[config.mk]
export PLATFORM = ihp-sg13g2
export DESIGN_NAME = bk_cmd_queue
export DESIGN_NICKNAME = d
export VERILOG_FILES = /design/src/rtl/bk_pkg.sv /design/src/rtl/bk_cmd_fifo.sv /design/src/rtl/bk_cmd_queue.sv
export SDC_FILE = /design/constraint.sdc
export NUM_CORES = 1
export LEC_CHECK = 0
export BUFFER_PORTS_ARGS = -buffer_cell sg13g2_buf_2
export CAP_MARGIN = 20
export CORE_MARGIN = 17
export CORE_UTILIZATION = 50
export DETAILED_ROUTE_END_ITERATION = 7
export PLACE_DENSITY = 0.82
export SKIP_LAST_GASP = 1
export SLEW_MARGIN = 20
export SYNTH_ARGS = -nofsm -noshare
export SYNTH_HDL_FRONTEND = slang
export SYNTH_HIERARCHICAL = 1
export SYNTH_SLANG_ARGS = --single-unit
[constraint.sdc]
create_clock -name clk -period 1.7 [get_ports clk]
set_clock_uncertainty 0.15 [all_clocks]
set_input_delay 0 -clock clk [delete_from_list [all_inputs] [get_ports clk]]
set_output_delay 0 -clock clk [all_outputs]
set_load 0.05 [all_outputs]
[src/rtl/bk_pkg.sv]
// Shared bkController definitions: command width and opcode encodings.
package bk_pkg;
  localparam int CMD_W = 7;

  localparam logic [2:0] OPC_LOAD  = 3'b101;
  localparam logic [2:0] OPC_STORE = 3'b110;
  localparam logic [2:0] OPC_NOP   = 3'b111;
endpackage

[src/rtl/bk_cmd_fifo.sv]
// Command storage ring: unreset array, wrapping pointers and an independent level counter.
module bk_cmd_fifo #(
  parameter int DEPTH = 4,
  parameter int W     = 7
) (
  input  logic                       clk,
  input  logic                       rst_n,
  input  logic                       push,
  input  logic                       pop,
  input  logic [W-1:0]               wdata,
  output logic [W-1:0]               rdata,
  output logic [$clog2(DEPTH):0]     level
);
  localparam int PW = $clog2(DEPTH);
  localparam int LW = PW + 1;

  logic [W-1:0]  mem [DEPTH];
  logic [PW-1:0] wr_ptr;
  logic [PW-1:0] rd_ptr;

  // Caller guarantees push only when not full and pop only when not empty.
  always_ff @(posedge clk) begin
    if (push) mem[wr_ptr] <= wdata;
  end

  always_ff @(posedge clk or negedge rst_n) begin
    if (!rst_n) begin
      wr_ptr <= '0;
      rd_ptr <= '0;
      level  <= '0;
    end else begin
      if (push) wr_ptr <= wr_ptr + PW'(1);
      if (pop)  rd_ptr <= rd_ptr + PW'(1);
      case ({push, pop})
        2'b10:   level <= level + LW'(1);
        2'b01:   level <= level - LW'(1);
        default: level <= level;
      endcase
    end
  end

  assign rdata = mem[rd_ptr];
endmodule

[src/rtl/bk_cmd_queue.sv]
// Host-to-bkController command queue with optional parity check / NOP rewrite.
// Optional feature macro: BK_CMDQ_PARITY_EN.
module bk_cmd_queue
  import bk_pkg::*;
#(
  parameter int DEPTH = 4
) (
  input  logic                   clk,
  input  logic                   rst_n,
  input  logic                   host_valid,
  input  logic [7:0]             host_data,
  output logic                   host_ready,
  input  logic                   cmd_take,
  output logic [CMD_W-1:0]       cmd_out,
  output logic                   cmd_valid,
  output logic                   p_error,
  output logic [$clog2(DEPTH):0] level,
  output logic                   underrun,
  output logic [7:0]             err_cnt
);
  localparam int LW = $clog2(DEPTH) + 1;
`ifdef BK_CMDQ_PARITY_EN
  localparam int EW = CMD_W + 1;
`else
  localparam int EW = CMD_W;
`endif

  // Handshake: a word transfers on a rising edge where host_valid & host_ready;
  // the host holds host_data until then. cmd_take is a single-cycle strobe and
  // pops only when cmd_valid; ready/valid depend on registered state alone.
  logic          push;
  logic          pop;
  logic [EW-1:0] wr_entry;
  logic [EW-1:0] head_entry;

  assign host_ready = (level != LW'(DEPTH));
  assign cmd_valid  = (level != '0);
  assign push       = host_valid & host_ready;
  assign pop        = cmd_take & cmd_valid;

  bk_cmd_fifo #(
    .DEPTH (DEPTH),
    .W     (EW)
  ) u_fifo (
    .clk   (clk),
    .rst_n (rst_n),
    .push  (push),
    .pop   (pop),
    .wdata (wr_entry),
    .rdata (head_entry),
    .level (level)
  );

`ifdef BK_CMDQ_PARITY_EN
  logic par_err;
  assign par_err  = ^host_data;
  // A bad word keeps its selects but becomes NOP so the controller flags it.
  assign wr_entry = par_err ? {1'b1, host_data[6:3], OPC_NOP}
                            : {1'b0, host_data[6:0]};
  assign cmd_out  = cmd_valid ? head_entry[CMD_W-1:0] : {4'b0000, OPC_NOP};
  assign p_error  = cmd_valid & head_entry[CMD_W];

  always_ff @(posedge clk or negedge rst_n) begin
    if (!rst_n)                             err_cnt <= '0;
    else if (push && par_err && err_cnt != 8'hFF) err_cnt <= err_cnt + 8'd1;
  end
`else
  logic unused_parity;
  assign unused_parity = host_data[7];
  assign wr_entry = host_data[6:0];
  assign cmd_out  = cmd_valid ? head_entry : {4'b0000, OPC_NOP};
  assign p_error  = 1'b0;
  assign err_cnt  = 8'd0;
`endif

  always_ff @(posedge clk or negedge rst_n) begin
    if (!rst_n)                     underrun <= 1'b0;
    else if (cmd_take && !cmd_valid) underrun <= 1'b1;
  end
endmodule

# After elaboration in Yosys (flattened, before gate mapping)
# Memories as Yosys holds them, arrays and structs flattened.
# Index checks and enable logic that the tools add are counted.
[classes]
add_sub_neg = 4
n_eq_ne = 3
muxes = 4
n_bitwise = 2
reduce_logical = 4
[op_table]
columns = ["cell", "count"]
rows = [
  ["7-bit two-way mux", 1],
  ["3-bit one-hot mux with 2 select lines", 1],
  ["2-bit by 1-bit adder with 2-bit output (second input constant)", 2],
  ["3-bit by 1-bit adder with 3-bit output (second input constant)", 1],
  ["3-bit inequality test (second input constant)", 1],
  ["3-bit nonzero test", 1],
  ["3-bit by 1-bit subtractor with 3-bit output (second input constant)", 1],
  ["1-bit bitwise AND", 2],
  ["2-bit by 1-bit == test with 1-bit output (second input constant)", 1],
  ["2-bit == test (second input constant)", 1],
  ["1-bit two-way mux", 2],
  ["2-bit nonzero test", 1],
  ["1-bit logical AND", 1],
  ["1-bit logical NOT", 1],
]
[totals]
ff_bits = 8
mem_bits_rw = 28
input_bits = 12
wordCells = 22
n_memories = 1
[memory_table]
columns = ["memory", "depth", "width", "rd", "rd_ports_with_merged_regs", "write_ports", "line_no", "rtl"]
rows = [
  ["u_fifo.mem", 4, 7, 1, 0, 1, "bk_cmd_fifo.sv:17", "logic [W-1:0] mem [DEPTH];"],
]

# Longest topological paths before layout
# Gate-level depths: netlist of the first run.
[depth]
depth_word = 4
depth_mapped = 5
depth_no_buf = 5

# Modules after synthesis
# Netlist of the first run, hierarchy kept.
[modules_own_cells]
columns = ["mod", "n_inst", "cells_per_inst", "area_per_inst_um2", "seq_area_each_um2"]
rows = [
  ["bk_cmd_fifo", 1, 96, 2776.0, 1714.6],
  ["bk_cmd_queue", 1, 26, 263.1, 49.0],
]

# Worst setup path before layout of the first run
# Ideal clock, no wire load.
[synth_path]
path_type = "reg2reg"
startpoint = "register u_fifo.level[0]"
endpoint = "memory u_fifo.mem[1][0]"
setup_time_ns = 0.122
t_arrival_ns = 1.243
required_ns = 1.428
setup_slack_ns = 0.185
stages_incl_launch_ff = 6
n_path_buf = 0
period_less_slack_ns = 1.515
cell_sequence = "dfrbpq_1 > nor2_1 > a21oi_1 > nand2_1 > nor2_2 > mux2_1"
[synth_between]
elab_chain_len = 4
[synth_lines]
columns = ["element", "line_no", "rtl"]
rows = [
  ["start: declaration", "bk_cmd_fifo.sv:12", "output logic [$clog2(DEPTH):0] level"],
  ["start signal: assignment", "bk_cmd_fifo.sv:35", "2'b10: level <= level + LW'(1);"],
  ["start signal: assignment", "bk_cmd_fifo.sv:36", "2'b01: level <= level - LW'(1);"],
  ["start signal: assignment", "bk_cmd_fifo.sv:37", "default: level <= level;"],
  ["3-bit inequality test", "bk_cmd_queue.sv:36", "assign host_ready = (level != LW'(DEPTH));"],
  ["1-bit bitwise AND", "bk_cmd_queue.sv:38", "assign push = host_valid & host_ready;"],
  ["named net push", "bk_cmd_queue.sv:31", "logic push;"],
  ["1-bit two-way mux", "bk_cmd_fifo.sv:23", "if (push) mem[wr_ptr] <= wdata;"],
  ["1-bit two-way mux (implied by the code)", "bk_cmd_fifo.sv:23", ""],
  ["end: declaration", "bk_cmd_fifo.sv:17", ""],
]
# The timed path passes the listed nets, and every way through them passes these cells.

# Worst setup path in the final report of the first run
[layout_path]
startpoint = "register u_fifo.level[0]"
endpoint = "memory u_fifo.mem[1][6]"
# Same word-level chain as after synthesis.

==> metrics.yaml, run 1 <==
run_status:
  outcome: "finished, final reports clean"
cts:
  post-cts-setup-buffers: 0
  cts.sinks: 36
  htree_levels: 3
  cts_buffer_depth: 2
  cts_tree: "built"
  cts_root_buf: "buf_4"
  path_clk_slew_ns: 0.04
  clk_latency_ns: 0.22
  cts_buffers: 9
synthesis:
  avgSynthCellArea_um2: 24.91
  yosysTopAreaCell: "dfrbpq_1"
  synthDistinctLibCells: 23
  synth_ff_type: "dfrbpq_1"
  ys_seq_area_share_pct: 58.03
  ys_warn_count: 4
  ys_ff_latch: 36
  yosys-top-cells-area: "dfrbpq_1, mux2_1, mux4_1"
  synth_area_um2: 3039
  synth_cells: 122
  synth_top_area_share_pct: 58.03
power_and_ir_drop:
  total_leakage_power_nw: 156.0
  power.total_mw: 3.826
  cellPowerDensity_nw_per_um2: 1014
  ir_worst_vdd_v: 0.007382
sta:
  period_needed_ns: 1.520
  fmax_mhz: 657.9
  finalCritPeriodShare_pct: 89.41
  hold_viol: 0
  finalSetupTns_ns: 0
  slew_headroom_pct: 88.89
  rsz0062_at_grt: "false"
  finalSetupViolCount: 0
  worstMarginPinSlew_ns: 0.2786
  drv_fanout: 0
  drv_slew: 0
global_routing:
  grt_pass1_vias: 1209
  grt_overflow: 0
  grt_max_degree: 9
  grt_pass1_wl_um: 7948
  antenna_found_initial: 0
  grt_use_total_pct: 5.978
worst_hold_path:
  hold_path_class: "reg -> reg"
detailed_routing:
  dr.pass1.iters: 4
  wire_per_inst_um: 24.60
  vias: 1035
  drtAntennaViolNets: 0
  drc: 0
  post_drt_via_cell_ratio: 5.254
  routed_wl_um: 4846
  first_iter_violations: 42
placement:
  hpwlAfterDp_um: 3539
  io_buffers: 23
  gp_congestion: 0.4682
floorplan:
  fp.coreArea_um2: 5842
  die_x_um: 112.0
  fp.dieH_um: 112.0
  start_util_pct: 52.02
  taps: 0
  boundaryPins: 34
  rows: 20
  die_area_um2: 12540
layout:
  layout_common_cells: "dfrbpq_1, mux2_1, tiehi, buf_2, dlygate4sd3_1"
  layout.cells.most_common: "dfrbpq_1"
  syn2layout_area_growth_pct: 24.12
  final_nets: 207
  n_antenna_cell: 0
  drive_above_1_share_pct: 20.30
  fillCellCount: 279
run:
  cap_violations: 0
critical_path:
  cp.arrival_ns: 1.47
  cp_max_fo: 7
  startpoint_type: "register"
  cp-end-kind: "register"
  critPathKind: "reg -> reg"
  required_ns: 1.65
critical path, cell delays in order (launching register included):
cell,delay (ns)
dfrbpq_1,0.27
nor2_1,0.09
a21oi_1,0.24
nand2_1,0.16
nor2_2,0.27
mux2_1,0.23
stage by stage:
stage | utilization, % | hold WS, ns | instance area (um^2) | cells | setup WS, ns
2_1_floorplan | - | -0.05299 | 3293 | 157 | 0.1851
3_3_place_gp | 59.16 | 0.04378 | 3456 | 174 | 0.2542
3_5_place_dp | 59.16 | 0.04688 | 3456 | 174 | 0.2076
4_1_cts | 64.57 | 0.1365 | 3772 | 197 | 0.1848
5_1_grt | 64.57 | 0.1577 | 3772 | 197 | 0.08043
6_report | 64.57 | 0.1378 | 3772 | 197 | 0.1800
what timing repair did:
item                                   in CTS  in global routing
endpoints found under the hold margin      41                  0
hold buffers                               10                  0
resized for setup                           0                  0
setup endpoints to repair                   0                  0
final timing paths:
kind,start,end,slack [ns],cells past startpoint
max,u_fifo/level[0],u_fifo/mem[1][6],0.18,5
min,underrun,underrun,0.14,1
max reg2reg,u_fifo/level[0],u_fifo/mem[1][6],0.18,5
min reg2reg,underrun,underrun,0.14,1
max in group asynchronous,rst_n,u_fifo/rd_ptr[0],1.13,2
min in group asynchronous,rst_n,underrun,0.25,2
cells by family (layout without fill, tap and decap cells):
logic type | Yosys count | after routing | share of synthesized area, %
mux | 36 | 36 | 26.09
flops | 36 | 36 | 58.03
simple gates | 22 | 22 | 7.045
buf+inv | 16 | 56 | 3.940
xor+xnor | 7 | 7 | 3.343
compound gates | 3 | 3 | 1.073
other cells | 2 | 37 | 0.4776
report_power, final:
group          internal, mW  switching [mW]
clock                 0.201           0.196
sequential             1.74           0.232
combinational         0.733           0.726
total                  2.67            1.16
cell type report:
type                       instances  area (um^2)  share of cell area [%]
clock inverter                     4        21.77                  0.5772
timing repair buffer              40        424.6                   11.26
sequential                        36         1764                   46.75
multi-input combinational         68         1141                   30.25
clock buffer                       9        130.6                   3.463
inverter                           3        21.77                  0.5772
tie                               37        268.5                   7.119
synthesized netlist by cell type, types with 2 or more instances:
library cell / n
xnor2_1: 4
or2_2: 3
nor3_2: 2
nor2_1: 3
nand2_1: 3
buf_2: 2
buf_1: 11
xor2_1: 3
dfrbpq_1: 36
nor2b_1: 7
mux2_1: 29
inv_1: 2
mux4_1: 7
layer usage:
layer	routed length (um)	track usage, %	vias to the layer above
Metal5	0	0	-
Metal2	2774	15.34	470
Metal3	2061	9.312	4
Metal1	-	-	561
Metal4	10	0	0
registers in the layout, indices dropped and copies added (netlist names):
signal	cells
underrun	1
u_fifo/wr_ptr	2
u_fifo/rd_ptr	2
u_fifo/level	3
u_fifo/mem	28
(Power assumes the default switching activity.)
==> run 2, diff against run 1 <==
--- a/config.mk
+++ b/config.mk
@@ -12,7 +12,7 @@
 export DETAILED_ROUTE_END_ITERATION = 7
 export PLACE_DENSITY = 0.82
 export SKIP_LAST_GASP = 1
-export SLEW_MARGIN = 20
+export SLEW_MARGIN = 10
 export SYNTH_ARGS = -nofsm -noshare
 export SYNTH_HDL_FRONTEND = slang
 export SYNTH_HIERARCHICAL = 1
==> constraint.sdc (replaced) <==
create_clock -name clk -period 1.7 [get_ports clk]
set_clock_uncertainty 0.15 [all_clocks]
set_input_delay 0.17 -clock clk [delete_from_list [all_inputs] [get_ports clk]]
set_output_delay 0.17 -clock clk [all_outputs]
set_load 0.05 [all_outputs]
==> run 2 against run 1 <==
Compared with the run above: wire length down 4.0%; sequential cell count unchanged; power down 0.37%.
==> metrics.yaml, run 2 (synthesis results as in run 1) <==
cts:
  cts_root_buf: "buf_4"
  htree_levels: 3  # unchanged
  cts_buffers: 9  # unchanged
  cts_buffer_depth: 2  # unchanged
  cts_tree: "built"
  clk_latency_ns: 0.22  # about the same
  cts.sinks: 36  # unchanged
  postCtsHoldBufs: 1  # -9
  post-cts-setup-buffers: 0  # unchanged
  path_clk_slew_ns: 0.04  # about the same
  ctsResizeCount: 0  # unchanged
detailed_routing:
  first_iter_violations: 31  # -26%
  dr.pass1.iters: 3  # -1
  drc: 0  # unchanged
  wire_per_inst_um: 24.37  # -0.95%
  vias: 988  # -4.5%
  post_drt_via_cell_ratio: 5.173  # -1.5%
  routed_wl_um: 4654  # -4.0%
  drtAntennaViolNets: 0  # unchanged
floorplan:
  fp.dieH_um: 112.0  # unchanged
  rows: 20  # unchanged
  taps: 0  # unchanged
  die_x_um: 112.0  # unchanged
  start_util_pct: 52.02  # unchanged
  boundaryPins: 34  # unchanged
  die_area_um2: 12540  # unchanged
  fp.coreArea_um2: 5842  # unchanged
placement:
  gp_congestion: 0.4701  # +0.41%
  hpwlAfterDp_um: 3507  # -0.91%
  io_buffers: 23  # unchanged
critical_path:
  required_ns: 1.38  # -0.27 ns
  crit_family: "buffers and inverters"
  max_stage_delay_ns: 0.33  # +0.06 ns
  worstReg2RegStart: "u_fifo/level[1]"
  startpoint_type: "register"
  crit_chain: "buf_2 > mux4_1 > nor2b_1 > buf_2"
  reg2reg_slack_ns: 0.24  # +0.06 ns
  cp-end-kind: "output port"
  cp.arrival_ns: 1.23  # -0.24 ns
  crit_top_cell: "buf_2"
  critPathKind: "reg -> out"
  crit_buf_inv: 2  # +2
  cp_slowest_cell: "dfrbpq_1"
  cp_max_fo: 5  # -2
  cp-startpoint: "u_fifo/rd_ptr[0]"
run:
  cap_violations: 0  # unchanged
sta:
  period_needed_ns: 1.551  # +0.03138 ns
  drv_fanout: 0  # unchanged
  worstMarginPinSlew_ns: 0.2751  # -0.003484 ns
  rsz0062_at_grt: "false"
  finalCritPeriodShare_pct: 91.26  # +1.8 points
  fmax_mhz: 644.6  # -2.0%
  drv_slew: 0  # unchanged
  slew_headroom_pct: 89.03  # +0.14 points
  finalSetupTns_ns: 0  # unchanged
  finalSetupViolCount: 0  # unchanged
  hold_viol: 0  # unchanged
global_routing:
  grt_use_total_pct: 5.537  # -0.44 points
  grt_pass1_vias: 1101  # -8.9%
  grt_pass1_wl_um: 7236  # -9.0%
  grt_overflow: 0  # unchanged
  grt_max_degree: 9  # unchanged
  antenna_found_initial: 0  # unchanged
layout:
  largest_reg_flops: 28  # unchanged
  fillCellCount: 281  # +0.72%
  n_antenna_cell: 0  # unchanged
  largest_registers: "u_fifo/mem (28), u_fifo/level (3)"
  final_nets: 201  # -2.9%
  syn2layout_area_growth_pct: 20.66
  regMostFlops: "u_fifo/mem"
  layout_common_cells: "dfrbpq_1, mux2_1, tiehi, buf_2"
  drive_above_1_share_pct: 21.47  # +1.2 points
  layout.cells.most_common: "dfrbpq_1"
worst_hold_path:
  hold_path_class: "in -> reg"
  hp-start: "host_data[5]"
power_and_ir_drop:
  total_leakage_power_nw: 160.1  # +2.6%
  power.total_mw: 3.812  # -0.37%
  ir_worst_vdd_v: 0.005360  # -27%
  cellPowerDensity_nw_per_um2: 1040  # +2.5%
run_status:
  outcome: "finished, final reports clean"
## run 2: worst reg2reg max path, stage delays in order, from the launching register on
cell and delay [ns]:
dfrbpq_1 0.24, nor2_1 0.07, a21oi_1 0.24, buf_1 0.16
nand3b_1 0.09, buf_1 0.20, mux2_1 0.19
## run 2: path summary, 6_finish.rpt
path,cells after the start,endpoint
worst max-delay path,4,cmd_out[4]
worst min-delay path,2,u_fifo/mem[3][5]
worst max register to register,6,u_fifo/mem[2][1]
worst min register to register,1,underrun
max in group asynchronous,1,u_fifo/level[0]
min in group asynchronous,1,u_fifo/rd_ptr[1]
## run 2: report_power, final
group	switching [mW]	internal, mW
registers	0.212	1.74
clock network	0.192	0.201
logic	0.741	0.729
total	1.14	2.67
## run 2: through the flow
stage                     hold slack (ns)  utilization, %  instance area (um^2)  setup WS (ns)  std cells
after global placement             0.1212           59.32                  3466         0.2774        175
after floorplan                    0.1170               -                  3293         0.1851        157
final                             0.01340           62.76                  3667         0.1486        191
after detailed placement           0.1396           59.32                  3466         0.2474        175
after CTS                       0.0002119           62.21                  3634         0.1372        189
after global routing            0.0006251           62.76                  3667        0.07959        191
## run 2: final cells by class
class | count | area, um^2 | area share, %
timing repair buffer | 34 | 319.3 | 8.709
clock inverter | 4 | 21.77 | 0.5938
clock buffer | 9 | 130.6 | 3.563
inverter | 3 | 21.77 | 0.5938
sequential | 36 | 1764 | 48.10
tie | 37 | 268.5 | 7.323
multi-input combinational | 68 | 1141 | 31.12
## run 2: per-layer routing
layer   share of wire (%)  routed length [um]  track usage (%)
Metal2                 57                2649            14.37
Metal3                 43                1990            8.500
Metal4               0.32                  15                0
Metal5                  0                   0                0
==> run 3, diff against run 2 <==
--- a/config.mk
+++ b/config.mk
@@ -10,10 +10,9 @@
 export CORE_MARGIN = 17
 export CORE_UTILIZATION = 50
 export DETAILED_ROUTE_END_ITERATION = 7
-export PLACE_DENSITY = 0.82
+export PLACE_DENSITY = 0.81
 export SKIP_LAST_GASP = 1
 export SLEW_MARGIN = 10
 export SYNTH_ARGS = -nofsm -noshare
 export SYNTH_HDL_FRONTEND = slang
-export SYNTH_HIERARCHICAL = 1
 export SYNTH_SLANG_ARGS = --single-unit
==> run 3 against run 2 <==
Compared with the run above: register-to-register slack better by 0.19 ns; critical path depth unchanged; sequential share of layout area down 0.19 points; combinational power down 5%; clock power about the same; power down 2.4%; via count up 12%; utilization down 2.4 points; sequential power about the same.
==> metrics.yaml, run 3 <==
run_status:
  outcome: "finished, final reports clean"
layout:
  fin_cells: 195  # +2.1%
  largest_registers: "u_fifo.mem (28), u_fifo.level (3)"
  largest_reg_flops: 28  # unchanged
  drive_above_1_share_pct: 18.46  # -3.0 points
  syn2layout_area_growth_pct: 11.54
  layout_common_cells: "dfrbpq_1, mux2_1, tiehi, buf_2"
  n_antenna_cell: 0  # unchanged
  final_nets: 205  # +2.0%
  regMostFlops: "u_fifo.mem"
  layout.cells.most_common: "dfrbpq_1"
  fin_area_um2: 3681  # +0.40%
  utilization_pct: 60.39  # -2.4 points
detailed_routing:
  drc: 0  # unchanged
  first_iter_violations: 46  # +48%
  dr.pass1.iters: 4  # +1
  wl_metal4_um: 132  # +780%
  vias: 1106  # +12%
  drtAntennaViolNets: 0  # unchanged
  wire_per_inst_um: 26.51  # +8.8%
  post_drt_via_cell_ratio: 5.672  # +9.6%
  wl_metal2_um: 2798  # +5.6%
  routed_wl_um: 5170  # +11%
  dr.max_layer_used: "Metal4"
  metal3_wirelength_um: 2239  # +13%
power_and_ir_drop:
  seq_power_share_pct: 52.1  # +1.0 points
  total_leakage_power_nw: 169.9  # +6.1%
  p_switching_mw: 1.128  # -1.4%
  power.total_mw: 3.722  # -2.4%
  p_comb_share_pct: 37.4  # -1.2 points
  cellPowerDensity_nw_per_um2: 1011  # -2.7%
  switching_share_pct: 30.31  # +0.29 points
  internal_power_mw: 2.594  # -2.8%
  ir_worst_vdd_v: 0.003973  # -26%
  clkPwrFrac_pct: 10.5  # +0.2 points
sta:
  finalSetupTns_ns: 0  # unchanged
  period_needed_ns: 1.485  # -0.06587 ns
  hold_viol: 0  # unchanged
  drv_fanout: 0  # unchanged
  drv_slew: 0  # unchanged
  finalSetupViolCount: 0  # unchanged
  rsz0062_at_grt: "false"
  finalCritPeriodShare_pct: 87.38  # -3.9 points
  worstMarginPinSlew_ns: 0.4587  # +0.1835 ns
  fmax_mhz: 673.2  # +4.4%
  hold_slack_ns: 0.01425  # +0.0008507 ns
  worst_slack_ns: 0.2145  # +0.06587 ns
  slew_headroom_pct: 81.71  # -7.3 points
global_routing:
  grt_pass1_vias: 1214  # +10%
  antenna_found_initial: 0  # unchanged
  grt_use_total_pct: 5.618  # +0.081 points
  grt_pass1_wl_um: 8229  # +14%
  grt_max_degree: 9  # unchanged
  grt_overflow: 0  # unchanged
placement:
  dp.cells: 182  # +4.0%
  place_ws_ns: 0.3480  # +0.1006 ns
  place_area_um2: 3529  # +1.8%
  hpwlAfterDp_um: 3985  # +14%
  io_buffers: 23  # unchanged
  gp_congestion: 0.4719  # +0.38%
critical_path:
  cp.arrival_ns: 1.17  # -0.06 ns
  cp-end-kind: "output port"
  max_stage_delay_ns: 0.39  # +0.06 ns
  cp_max_fo: 8  # +3
  required_ns: 1.38  # about the same
  crit_family: "flip-flops"
  cp_slowest_cell: "dfrbpq_1"
  critPathKind: "reg -> out"
  startpoint_type: "register"
  crit_chain: "buf_1 > mux4_1 > or2_1 > buf_2"
  crit_buf_inv: 2  # unchanged
cts:
  path_clk_slew_ns: 0.04  # about the same
  cts_buffer_depth: 2  # unchanged
  cts_buffers: 9  # unchanged
  cts_tree: "built"
  postCtsHoldBufs: 0  # -1
  cts.sinks: 36  # unchanged
  post-cts-setup-buffers: 0  # unchanged
  ctsResizeCount: 0  # unchanged
  clk_latency_ns: 0.21  # about the same
  cts_root_buf: "buf_4"
  htree_levels: 3  # unchanged
synthesis:
  synth_ff_type: "dfrbpq_1"
  yosysTopAreaCell: "dfrbpq_1"
  avgSynthCellArea_um2: 24.09  # -3.3%
  ys_warn_count: 1  # -3
  ys_ff_latch: 36  # unchanged
  synthDistinctLibCells: 29  # +26%
  ys_seq_area_share_pct: 53.44  # -4.6 points
  synthTopCellsByCount: "dfrbpq_1, mux2_1, buf_1"
  synth_cells: 137  # +12%
  synth.most_common_cell: "dfrbpq_1"
  synth_area_um2: 3300  # +8.6%
  synth_top_area_share_pct: 53.44  # -4.6 points
  yosys-top-cells-area: "dfrbpq_1, mux2_1, mux4_1"
floorplan:
  die_area_um2: 13280  # +5.9%
  taps: 0  # unchanged
  fp.dieH_um: 115.2  # +2.9%
  start_util_pct: 54.14  # +2.1 points
  boundaryPins: 34  # unchanged
  fp.coreArea_um2: 6096  # +4.3%
  die_x_um: 115.2  # +2.9%
  rows: 20  # unchanged
run:
  cap_violations: 0  # unchanged
worst_hold_path:
  hold_path_class: "in -> reg"
==> run 3: cell count changes in the layout (fill, tap and decap cells not counted), sizes merged, moves of 2 or more <==
cell	before	now
a21oi	1	3
nand2b	0	2
o21ai	0	2
xor2	3	0
nand3	1	4
dlygate4sd3	3	0
and4	0	3
nor2	4	2
buf	40	38
==> run 3: layout make-up <==
type / instances / area (um^2)
inverter: 2 / 10.89
multi-input combinational: 78 / 1234
timing repair buffer: 29 / 252.2
sequential: 36 / 1764
clock inverter: 4 / 21.77
tie: 37 / 268.5
fill: 316 / 2415
clock buffer: 9 / 130.6
==> run 3: cell families after synthesis <==
group	Yosys count	synth area share [%]
multiplexers	36	24.02
other	2	0.4398
AND/OR/NAND/NOR	30	9.016
XOR/XNOR	4	1.759
buffers and inverters	21	8.741
flip-flops	36	53.44
AO/OA/AOI/OAI	8	2.584
==> run 3: final timing paths <==
kind	cells after the start	start	end	slack [ns]
setup / recovery	4	u_fifo.rd_ptr[0]	cmd_out[1]	0.21
hold / removal	3	host_valid	u_fifo.wr_ptr[0]	0.01
setup reg to reg	4	u_fifo.level[0]	u_fifo.mem[0][1]	0.43
hold reg to reg	1	underrun	underrun	0.15
max in group asynchronous	1	rst_n	u_fifo.wr_ptr[0]	1.32
min in group asynchronous	1	rst_n	u_fifo.level[2]	0.06
==> run 3: metal layers <==
metal | vias up | track usage [%]
Metal4 | 0 | 0
Metal3 | 29 | 8.724
Metal5 | - | 0
Metal1 | 586 | -
Metal2 | 491 | 14.50
==> run 3: worst min-delay path, delay by kind of cell <==
family | cells | cell delay, ns
xor+xnor | 1 | 0.05
simple gates | 1 | 0.04
buf+inv | 1 | 0.08
==> run 3: power by group through the flow <==
stage | Sequential (mW) | Combinational (mW) | Clock [mW]
after floorplan | 1.89 | 1.24 | 0
after global placement | 1.93 | 1.37 | 0
after detailed placement | 1.96 | 1.40 | 0
after CTS | 1.95 | 1.41 | 0.401
after global routing | 1.98 | 1.49 | 0.432
final | 1.94 | 1.39 | 0.392
